**src/rtl/ex_mem_stage.sv**
```systemverilog
// EX->MEM pipeline register: 2-entry skid buffer, branch resolution from ALU flags, fetch redirect.
// Optional sticky overflow flag enabled by defining EX_MEM_STICKY_OVF_EN.
module ex_mem_stage #(
    parameter int N    = 32,
    parameter int RD_W = 5
) (
    input  logic            clk,
    input  logic            rst,
    input  logic            in_valid,
    output logic            in_ready,
    input  logic [N-1:0]    alu_result,
    input  logic            f_negative,
    input  logic            f_zero,
    input  logic            f_carry,
    input  logic            f_overflow,
    input  logic [2:0]      branch_op,
    input  logic [N-1:0]    branch_target,
    input  logic [RD_W-1:0] rd_in,
    input  logic            reg_write_in,
    input  logic            flush,
    output logic            out_valid,
    input  logic            out_ready,
    output logic [N-1:0]    out_result,
    output logic [RD_W-1:0] out_rd,
    output logic            out_reg_write,
    output logic            redirect_valid,
    output logic [N-1:0]    redirect_pc,
    output logic            ovf_sticky,
    input  logic            ovf_clear
);

    logic            head_valid_q, head_valid_d;
    logic [N-1:0]    head_result_q, head_result_d;
    logic [RD_W-1:0] head_rd_q, head_rd_d;
    logic            head_rw_q, head_rw_d;
    logic            skid_valid_q, skid_valid_d;
    logic [N-1:0]    skid_result_q, skid_result_d;
    logic [RD_W-1:0] skid_rd_q, skid_rd_d;
    logic            skid_rw_q, skid_rw_d;
    logic            in_ready_q, in_ready_d;
    logic            redirect_valid_q, redirect_valid_d;
    logic [N-1:0]    redirect_pc_q, redirect_pc_d;
    logic            accept, drain, taken;

    // A flushed cycle accepts nothing, so a dropped branch cannot redirect either.
    assign accept = in_valid & in_ready_q & ~flush;
    assign drain  = head_valid_q & out_ready;

    always_comb begin
        taken = 1'b0;
        case (branch_op)
            3'b001:  taken = f_zero;
            3'b010:  taken = ~f_zero;
            3'b011:  taken = f_negative ^ f_overflow;
            3'b100:  taken = ~(f_negative ^ f_overflow);
            3'b101:  taken = ~f_carry;
            3'b110:  taken = f_carry;
            default: taken = 1'b0;
        endcase
    end

    always_comb begin
        head_valid_d  = head_valid_q & ~drain;
        head_result_d = head_result_q;
        head_rd_d     = head_rd_q;
        head_rw_d     = head_rw_q;
        skid_valid_d  = skid_valid_q;
        skid_result_d = skid_result_q;
        skid_rd_d     = skid_rd_q;
        skid_rw_d     = skid_rw_q;
        if (drain && skid_valid_q) begin
            head_valid_d  = 1'b1;
            head_result_d = skid_result_q;
            head_rd_d     = skid_rd_q;
            head_rw_d     = skid_rw_q;
            skid_valid_d  = 1'b0;
        end
        // Accept implies the skid is empty, since in_ready mirrors !skid_valid.
        if (accept) begin
            if (!head_valid_q || drain) begin
                head_valid_d  = 1'b1;
                head_result_d = alu_result;
                head_rd_d     = rd_in;
                head_rw_d     = reg_write_in;
            end else begin
                skid_valid_d  = 1'b1;
                skid_result_d = alu_result;
                skid_rd_d     = rd_in;
                skid_rw_d     = reg_write_in;
            end
        end
        if (flush) begin
            head_valid_d = 1'b0;
            skid_valid_d = 1'b0;
        end
        in_ready_d       = ~skid_valid_d;
        redirect_valid_d = accept & taken;
        redirect_pc_d    = (accept && taken) ? branch_target : redirect_pc_q;
    end

    always_ff @(posedge clk or posedge rst) begin
        if (rst) begin
            head_valid_q     <= 1'b0;
            head_result_q    <= '0;
            head_rd_q        <= '0;
            head_rw_q        <= 1'b0;
            skid_valid_q     <= 1'b0;
            skid_result_q    <= '0;
            skid_rd_q        <= '0;
            skid_rw_q        <= 1'b0;
            in_ready_q       <= 1'b0;
            redirect_valid_q <= 1'b0;
            redirect_pc_q    <= '0;
        end else begin
            head_valid_q     <= head_valid_d;
            head_result_q    <= head_result_d;
            head_rd_q        <= head_rd_d;
            head_rw_q        <= head_rw_d;
            skid_valid_q     <= skid_valid_d;
            skid_result_q    <= skid_result_d;
            skid_rd_q        <= skid_rd_d;
            skid_rw_q        <= skid_rw_d;
            in_ready_q       <= in_ready_d;
            redirect_valid_q <= redirect_valid_d;
            redirect_pc_q    <= redirect_pc_d;
        end
    end

    assign in_ready       = in_ready_q;
    assign out_valid      = head_valid_q;
    assign out_result     = head_result_q;
    assign out_rd         = head_rd_q;
    assign out_reg_write  = head_valid_q & head_rw_q;
    assign redirect_valid = redirect_valid_q;
    assign redirect_pc    = redirect_pc_q;

`ifdef EX_MEM_STICKY_OVF_EN
    logic ovf_sticky_q, ovf_sticky_d;

    // Only non-branch entries count; a set in the same cycle as a clear wins.
    always_comb begin
        ovf_sticky_d = ovf_sticky_q;
        if (ovf_clear)
            ovf_sticky_d = 1'b0;
        if (accept && f_overflow && (branch_op == 3'b000 || branch_op == 3'b111))
            ovf_sticky_d = 1'b1;
    end

    always_ff @(posedge clk or posedge rst) begin
        if (rst)
            ovf_sticky_q <= 1'b0;
        else
            ovf_sticky_q <= ovf_sticky_d;
    end

    assign ovf_sticky = ovf_sticky_q;
`else
    logic ovf_unused;
    assign ovf_unused = &{1'b0, ovf_clear};
    assign ovf_sticky = 1'b0;
`endif

endmodule
```
**config.mk**
```make
export PLATFORM = asap7
export DESIGN_NAME = ex_mem_stage
export DESIGN_NICKNAME = d
export VERILOG_FILES = /design/src/rtl/ex_mem_stage.sv
export SDC_FILE = /design/constraint.sdc
export NUM_CORES = 1
export LEC_CHECK = 0
export BUFFER_PORTS_ARGS = -buffer_cell BUFx4_ASAP7_75t_R
export CAP_MARGIN = 0
export CORE_MARGIN = 3
export CORE_UTILIZATION = 49
export CORNER = WC
export CTS_CLUSTER_DIAMETER = 5
export DETAILED_ROUTE_END_ITERATION = 10
export GPL_ROUTABILITY_DRIVEN = 1
export PLACE_DENSITY = 0.84
export SLEW_MARGIN = 20
export SYNTH_ARGS = -nofsm -noshare
export SYNTH_HDL_FRONTEND = slang
export SYNTH_SLANG_ARGS = --single-unit
```
**constraint.sdc**
```tcl
# times in ps, capacitances in fF
create_clock -name clk -period 620 [get_ports clk]
set_input_delay 124 -clock clk [delete_from_list [all_inputs] [get_ports clk]]
set_output_delay 124 -clock clk [all_outputs]
set_load 5 [all_outputs]
```
After elaboration in Yosys (flattened, before gate mapping) --
Cells that the tools add are included.
Operators by class: equality and inequality tests 6, muxes and demuxes 18, bitwise logic cells 14, reductions and logical operators 5
Operator list (number):
- 32-bit 2-to-1 mux | 3
- 5-bit 2-to-1 mux | 3
- 1-bit 2-to-1 mux | 11
- 3-bit == test (second input constant) | 3
- 1-bit NOT | 7
- 1-bit AND | 6
- 3-bit by 2-bit == test with 1-bit output (second input constant) | 2
- 1-bit one-hot mux with 6 select lines | 1
- 3-bit by 1-bit == test with 1-bit output (second input constant) | 1
- 1-bit logical AND | 2
- 2-bit AND reduction | 1
- 1-bit zero test | 1
- 1-bit logical OR | 1
- 1-bit bitwise XOR | 1
Word-level totals: register bits 112, output and inout bits 74

Depth between registers and ports, before layout --
Gate-level depths: netlist (run 1).
depth in word-level cells 7, depth in mapped cells 7, gate-level depth less buffers 5

Least setup slack after synthesis (run 1) --
OpenSTA, ideal clock, no wires.
path type in2reg, from input f_zero, to register redirect_pc_q[0], in the netlist redirect_pc[0], library setup time 34.0 ps, arrival time 360.5 ps, required time 586.0 ps, setup slack 225.6 ps, cell stages on the path 6, cells stage by stage INVx1 OR3x1 OA211x2 NAND2x1 BUFx3 OA21x2
On the way: word-level cells in the longest chain between the ends 3
RTL lines:
- from (decl) | line 13 | input logic f_zero,
- 1-bit NOT | line 53 | 3'b010: taken = ~f_zero;
- 1-bit one-hot mux with 6 select lines (*) | line 51 | case (branch_op)
- 1-bit logical AND (*) | line 98 | redirect_pc_d = (accept && taken) ? branch_target : redirect_pc_q;
- to (signal assigned) | line 125 | redirect_pc_q <= redirect_pc_d;
- to (decl) | line 42 | logic [N-1:0] redirect_pc_q, redirect_pc_d;
Every way passes the cells marked *; elsewhere a longest branch is shown, timed or not. A chain may end at the register's enable or synchronous reset.

Worst setup path after layout (run 1) --
from register head_valid_q, in the netlist out_valid, to output out_valid
RTL lines:
- from (decl) | line 32 | logic head_valid_q, head_valid_d;
- from (signal assigned) | line 115 | head_valid_q <= head_valid_d;
- to (decl) | line 21 | output logic out_valid,
No word-level cell between the ends.

==> results of run 1 <==
-- where the power goes --
| group | internal [mW] | leakage [nW] | switching (mW) | total, mW |
|---|---|---|---|---|
| clock network | 0.0396 | 32.4 | 0.0534 | 0.0930 |
| logic | 0.107 | 637 | 0.101 | 0.209 |
| registers | 0.200 | 290 | 0.0209 | 0.221 |
-- cells by family (layout without fill, tap and decap cells) --
| logic type | Yosys count | after routing |
|---|---|---|
| AOI/OAI and AO/OA | 187 | 187 |
| xor gates and xnor gates | 1 | 1 |
| buffers and inverters | 155 | 300 |
| DFF | 112 | 112 |
| other | 2 | 113 |
| and+or+nand+nor | 86 | 86 |
-- cells in the mapped netlist (all sizes together) --
cell type and instances:
AND3 2, BUF 36, INV 119, AOI21 1, NOR2 2, OA211 40, TIELO 1, NAND2 78
OAI22 1, DFFASRHQN 112, AO21 73, OA21 72, OR3 4, XNOR2 1, TIEHI 1
-- critical path: cells and delay by family (launching register included) --
kind / cells / cell delay, ps
flip-flops: 1 / 129
buffers and inverters: 2 / 95
-- through the flow --
| stage | hold WS, ps | setup slack (ps) |
|---|---|---|
| after CTS | 41.6 | 173 |
| after floorplan | 100 | 226 |
| after global routing | 37.0 | 157 |
| after global placement | 102 | 81.0 |
| final | 43.2 | 172 |
| after detailed placement | 102 | 128 |
-- flip-flops by register name, indices dropped and copies added, names as in the netlist --
name and flops:
skid_rd_q 5, head_rw_q 1, out_valid 1, out_result 32, redirect_valid 1, in_ready 1, skid_valid_q 1, redirect_pc 32
out_rd 5, skid_result_q 32, skid_rw_q 1
-- per-layer routing --
metal	routed length (um)	vias up	GRT usage [%]
M2	606	3137	12.6
M5	131	2	3.25
M4	395	83	6.28
M3	869	419	12.1
M6	0	0	0
M7	0	-	0
M1	-	2098	-
-- path summary, 6_finish.rpt --
check	slack [ps]	cells past startpoint	to
worst max-delay path	172	2	out_valid
worst min-delay path	43	2	out_valid
worst max register to register	180	5	out_result[29]
worst min register to register	102	2	skid_result_q[24]
max in group asynchronous	381	3	skid_result_q[1]
min in group asynchronous	73	2	redirect_valid
-- layout make-up --
class                      count  area [sq um]
clock buffer                  13          1.60
clock inverter                 3         0.248
fill                         807          52.2
inverter                     119          5.29
multi-input combinational    274          26.7
sequential                   112          42.5
tap                           90          2.62
tie                          113          4.94
timing repair buffer         165          16.8
==> out/metrics.cfg, run 1 <==
[sta]
report.final.setup_viol = 0
rsz0062_at_grt = false
finalCriticalPeriod_ps = 448
setup_tns_ps = 0
finalMaxSlewViolations = 0
slew_headroom_pct = 28.3
max_freq_mhz = 2230
tightest_slew_ps = 230
finalHoldViolations = 0
min_period_over_period_pct = 72.3
finClkSkew_ps = 6.48

[clocking]
clk_latency_ps = 98
clkTransAtPathRegs_ps = 46
cts_root_buffer = BUFx4
numClockSinks = 112
clockBufferDepth = 2
cts_hold_buf = 0
cts_tree = done
numCtsBuffers = 9
cts_setup_buffers = 0
cts-resized-gates = 0
htreeDepth = 3

[worst_setup_path]
arrival_ps = 324
r2r-start = out_valid
cpPeakStageDelay_ps = 129
endpoint_kind = output pin
worstPathCellList = INVx1 -> BUFx4
cp-startpoint = out_valid
cp_data_required_time_ps = 496
critPathKind = reg -> out
cp_max_fo = 6
start_kind = register
crit_slowest_cell = DFFASRHQNx1

[synthesis]
synth_largest_area_cell = DFFASRHQNx1
yosysTopAreaCellShare_pct = 54.3
netlist_area_sq_um = 78.2
seq_area_frac_synth_pct = 54.3
yosys_register_bits = 112
synthTopCellsByArea = DFFASRHQNx1 54%, OA21x2 9.4%, NAND2x1 8.7%, INVx1 6.5%, OA211x2 6.0%
synth_compound_area_share_pct = 24.3
yosys_warnings = 1
synthSimpleGateAreaFrac_pct = 9.70
avgSynthCellArea_sq_um = 0.144
synthCells = 543
synthAdderAreaFrac_pct = 0
synth_comb_area_leader = compound AO/OA/AOI/OAI gates
synth_cell_type_count = 22
synth_xor_area_share_pct = 0.205

[global_route]
grt-ovfl-total = 0
grt_pass1_wl_um = 3000
grt_pass1_vias = 5498
grt_use_total_pct = 6.86
grt_max_degree = 78

[cells_and_area]
final_common_cell = BUFx4
nNetsFinal = 877
syn2layout_area_growth_pct = 28.8
fin_area_sq_um = 101
fin_cells = 889
final_util_pct = 65.9
layout_common_cells = 163 x BUFx4, 115 x INVx1, 112 x DFFASRHQNx1, 112 x TIEHIx1, 78 x NAND2x1
drive_above_1_share_pct = 40.1
antennaDiodeCount = 0

[place]
place_hpwl_um = 1520
gp_congestion = 0.539
place_inst = 873
place_area_sq_um = 98.8
io_buffers = 154

[floorplanning]
start_util_pct = 51.1
fp.dieH_um = 18.6
die_area_sq_um = 347
die_w_um = 18.6
core_sq_um = 153
num_rows = 45
ioPinCount = 157

[outcome]
outcome = complete, no violations

[run]
max-cap-violations = 0

[route]
vias = 5739
wl_um = 2000
dr.pass1.iters = 4
drt_iter0_markers = 170
avgViaCountPerCell = 6.46
antenna_left = 0
drc_errors = 0
wl_per_cell_um = 2.25

[power]
p_leak_nw = 959
power_density_mw_per_mm2 = 5190
p_total_uw = 523
ir_worst_vdd_mv = 1.50

[min_path]
min_from = flush
holdCritPathClass = in -> reg

(Power assumes the default switching activity.)
==> inputs of run 2 (changes only) <==
Settings changed: CORE_UTILIZATION 49 to 54, PLACE_DENSITY 0.84 to 0.88.
Clock period 620 ps to 460 ps, I/O delays scaled along.
==> run 2 against run 1 <==
Sequential cell count stayed put. Cell count unchanged. Combinational power is 34% higher. Largest power group unchanged.
==> out/metrics.cfg, run 2 (synthesized netlist as in run 1, its figures left out) <==
[outcome]
outcome = complete, no violations

[place]
place_hpwl_um = 1490
place_area_sq_um = 99.2
io_buffers = 154
pre_cts_slack_ps = 35.7
gp_congestion = 0.557
place_inst = 873

[sta]
report.final.setup_viol = 0
max_freq_mhz = 2410
tightest_slew_ps = 167
finClkSkew_ps = 7.29
setup_tns_ps = 0
finalMaxSlewViolations = 0
finalCriticalPeriod_ps = 415
fin_ws_ps = 44.9
slew_headroom_pct = 47.9
rsz0062_at_grt = false
min_period_over_period_pct = 90.2
finalHoldViolations = 0

[route]
drt_iter0_markers = 217
dr.pass1.iters = 4
drc_errors = 0
vias = 5604
wl_um = 1920
avgViaCountPerCell = 6.30
antenna_left = 0
wl_per_cell_um = 2.16

[floorplanning]
die_w_um = 18.0
start_util_pct = 56.2
core_sq_um = 139
die_area_sq_um = 325
num_rows = 43
ioPinCount = 157
fp.dieH_um = 18.0

[clocking]
cts_setup_buffers = 0
clk_latency_ps = 97
clockBufferDepth = 2
cts_root_buffer = BUFx4
numClockSinks = 112
numCtsBuffers = 9
clkTransAtPathRegs_ps = 44
cts_tree = done
cts-resized-gates = 0
htreeDepth = 3
cts_hold_buf = 0

[worst_setup_path]
cp_data_required_time_ps = 368
arrival_ps = 323
r2r_cells = 5
start_kind = register
cp_max_fo = 6
endpoint_kind = output pin
critPathKind = reg -> out

[cells_and_area]
fin_cells = 889
layout_common_cells = 163 x BUFx4, 115 x INVx1, 112 x DFFASRHQNx1, 112 x TIEHIx1, 78 x NAND2x1
fin_area_sq_um = 101
final_common_cell = BUFx4
syn2layout_area_growth_pct = 29.4
num-fill-cells = 676
drive_above_1_share_pct = 40.3
nNetsFinal = 881
antennaDiodeCount = 0

[global_route]
grt_pass1_vias = 5348
grt_max_degree = 55
grt_use_m4_pct = 7.04
gr-max-usage-layer = M2
grt_use_total_pct = 7.01
grt_pass1_wl_um = 2890
grt-ovfl-total = 0
grt_use_m3_pct = 12.2
grt.m2_usage_pct = 13.2

[min_path]
holdCritPathClass = in -> reg
hold_depth = 2

[power]
p_leak_nw = 974
ir_worst_vdd_mv = 3.23
power_density_mw_per_mm2 = 6990

[run]
max-cap-violations = 0

-- run 2: cell count changes in the layout (fill, tap and decap cells not counted) --
cell / before / now
INVx3: 2 / 1
BUFx5: 1 / 3
BUFx3: 1 / 6
BUFx10: 3 / 1
INVx5: 1 / 0
BUFx6f: 2 / 3
BUFx4f: 2 / 0
BUFx8: 0 / 4
BUFx2: 6 / 4
-- run 2: routing by layer --
layer	routed length (um)	vias up
M1	-	2106
M3	817	458
M7	0	-
M2	552	2952
M5	99	2
M4	453	86
M6	0	0
-- run 2: final timing paths --
kind | from | end | slack [ps]
max in group asynchronous | rst | skid_result_q[30] | 288
hold / removal | flush | out_valid | 12
hold reg to reg | skid_result_q[18] | skid_result_q[18] | 102
setup reg to reg | in_ready | skid_rd_q[3] | 51
setup / recovery | out_valid | out_valid | 45
min in group asynchronous | rst | skid_result_q[24] | 36
-- run 2: where the power goes --
| part | internal [mW] | switching [mW] | total [mW] |
|---|---|---|---|
| Combinational | 0.145 | 0.136 | 0.281 |
| Clock | 0.0599 | 0.0677 | 0.128 |
| Sequential | 0.269 | 0.0281 | 0.298 |
-- run 2: final cells by class --
| class | count | area, sq um | area share [%] |
|---|---|---|---|
| tap | 86 | 2.51 | 2.48 |
| multi-input combinational | 274 | 26.7 | 26.4 |
| clock inverter | 1 | 0.0729 | 0.0721 |
| clock buffer | 15 | 1.90 | 1.87 |
| tie | 113 | 4.94 | 4.89 |
| sequential | 112 | 42.5 | 42.0 |
| timing repair buffer | 169 | 17.2 | 17.1 |
| inverter | 119 | 5.29 | 5.23 |
-- run 2: worst max-delay path, stage by stage, from the launching register on --
cell	delay (ps)
DFFASRHQNx1	129
INVx1	40
BUFx4	55
-- run 2: stage by stage --
| step | utilization, % | total power [mW] | hold slack, ps |
|---|---|---|---|
| 2_1_floorplan | - | 0.499 | 83.1 |
| 3_3_place_gp | 71.2 | 0.580 | 102 |
| 3_5_place_dp | 71.2 | 0.586 | 102 |
| 4_1_cts | 72.7 | 0.710 | 10.3 |
| 5_1_grt | 72.7 | 0.730 | 6.08 |
| 6_report | 72.7 | 0.706 | 12.2 |
==> inputs of run 3 (changes only) <==
Settings changed: CORE_MARGIN 3 to 1.5, RECOVER_POWER set to 25.
==> run 3 against run 2 <==
The run now ends with max-slew violations unresolved. Non-clock buffer count is 2 higher. Largest power group unchanged. Register-to-register slack better by 8 ps. Maximum frequency is 0.39% lower. Critical endpoint unchanged. Sequential cell count stayed put. First-iteration DRC count is 9.2% lower.
==> out/metrics.cfg, run 3 (synthesized netlist as in run 1, its figures left out) <==
[power]
ir_worst_vdd_mv = 2.13
p_leak_nw = 975
power_density_mw_per_mm2 = 6930

[sta]
setup_tns_ps = 0
finalMaxSlewViolations = 43
finalHoldViolations = 0
min_period_over_period_pct = 90.6
finalCriticalPeriod_ps = 417
slew_headroom_pct = -70.4
report.final.setup_viol = 0
tightest_slew_ps = 545
max_freq_mhz = 2400
finClkSkew_ps = 6.92
rsz0062_at_grt = false

[cells_and_area]
nNetsFinal = 883
final_common_cell = BUFx4
syn2layout_area_growth_pct = 29.5
layout_common_cells = 163 x BUFx4, 116 x INVx1, 112 x DFFASRHQNx1, 112 x TIEHIx1, 78 x NAND2x1
drive_above_1_share_pct = 40.4
antennaDiodeCount = 0
fin_cells = 893

[floorplanning]
ioPinCount = 157
num_rows = 44
core_sq_um = 142
start_util_pct = 54.9
die_area_sq_um = 226
fp.dieH_um = 15.0
die_w_um = 15.0

[worst_setup_path]
arrival_ps = 325
reg2reg_slack_ps = 58
cp_max_fo = 6
endpoint_kind = output pin
cp_data_required_time_ps = 368
start_kind = register
critPathKind = reg -> out

[route]
avgViaCountPerCell = 6.32
wl_m2_um = 537
wl_um = 1710
dr.pass1.iters = 4
drc_errors = 0
drt_iter0_markers = 197
m3WireLength_um = 843
vias = 5641
route.m4.wl_um = 262
wl_per_cell_um = 1.91
antenna_left = 0

[clocking]
numClockSinks = 112
clockBufferDepth = 2
numCtsBuffers = 9
clk_latency_ps = 98
cts-resized-gates = 0
cts_hold_buf = 0
cts_root_buffer = BUFx4
clkTransAtPathRegs_ps = 46
cts_setup_buffers = 0
cts_tree = done
htreeDepth = 3

[place]
place_inst = 877
gp_congestion = 0.550
io_buffers = 154
place_hpwl_um = 1280

[min_path]
holdCritPathClass = in -> reg

[global_route]
grt_use_total_pct = 9.34
grt_pass1_vias = 5597
grt_max_degree = 47
grt-ovfl-total = 0
grt_pass1_wl_um = 2770

[run]
max-cap-violations = 0

[outcome]
outcome = finished with violations
violations = max-slew violations

run 3: final timing paths:
path | startpoint | end | cells after the start
max reg2reg | out_valid | out_result[26] | 5
min reg2reg | skid_result_q[19] | skid_result_q[19] | 2
max in group asynchronous | rst | out_result[1] | 3
min | flush | out_valid | 2
max | out_valid | out_valid | 2
min in group asynchronous | rst | redirect_valid | 2
run 3: cell type report:
type,instances,area [sq um]
Tap cell,88,2.57
Fill cell,718,41.2
Timing Repair Buffer,171,17.4
Multi-Input combinational cell,274,26.7
Clock inverter,3,0.262
Inverter,119,5.25
Sequential cell,112,42.5
Tie cell,113,4.94
Clock buffer,13,1.57
run 3: through the flow:
stage / util [%] / hold slack, ps / instance area (sq um) / setup slack (ps) / power, mW
floorplan: - / 83.1 / 83.0 / 81.3 / 0.499
global placement: 69.9 / 102 / 99.5 / 49.6 / 0.578
detailed placement: 69.9 / 103 / 99.5 / 38.1 / 0.584
CTS: 71.1 / 7.94 / 101 / 40.0 / 0.704
global route: 71.1 / 4.16 / 101 / 24.9 / 0.724
finish: 71.1 / 11.1 / 101 / 43.3 / 0.702
run 3: per-layer routing:
metal	up-vias	share of wire, %	global-route usage [%]
M7	-	0	0
M6	0	0	0
M5	0	3.7	2.80
M4	75	15	5.67
M3	432	49	18.8
M2	3024	31	18.6
M1	2110	-	-
run 3: worst max-delay path, cell delays in order, from the launching register on:
cell and delay [ps]:
DFFASRHQNx1 127, INVx1 43, BUFx4 55
run 3: power by group:
part	internal [mW]	total, mW	switching, mW	leakage (nW)
logic	0.145	0.280	0.134	654
clock network	0.0521	0.123	0.0711	31.8
registers	0.269	0.298	0.0283	290
total	0.467	0.702	0.234	975
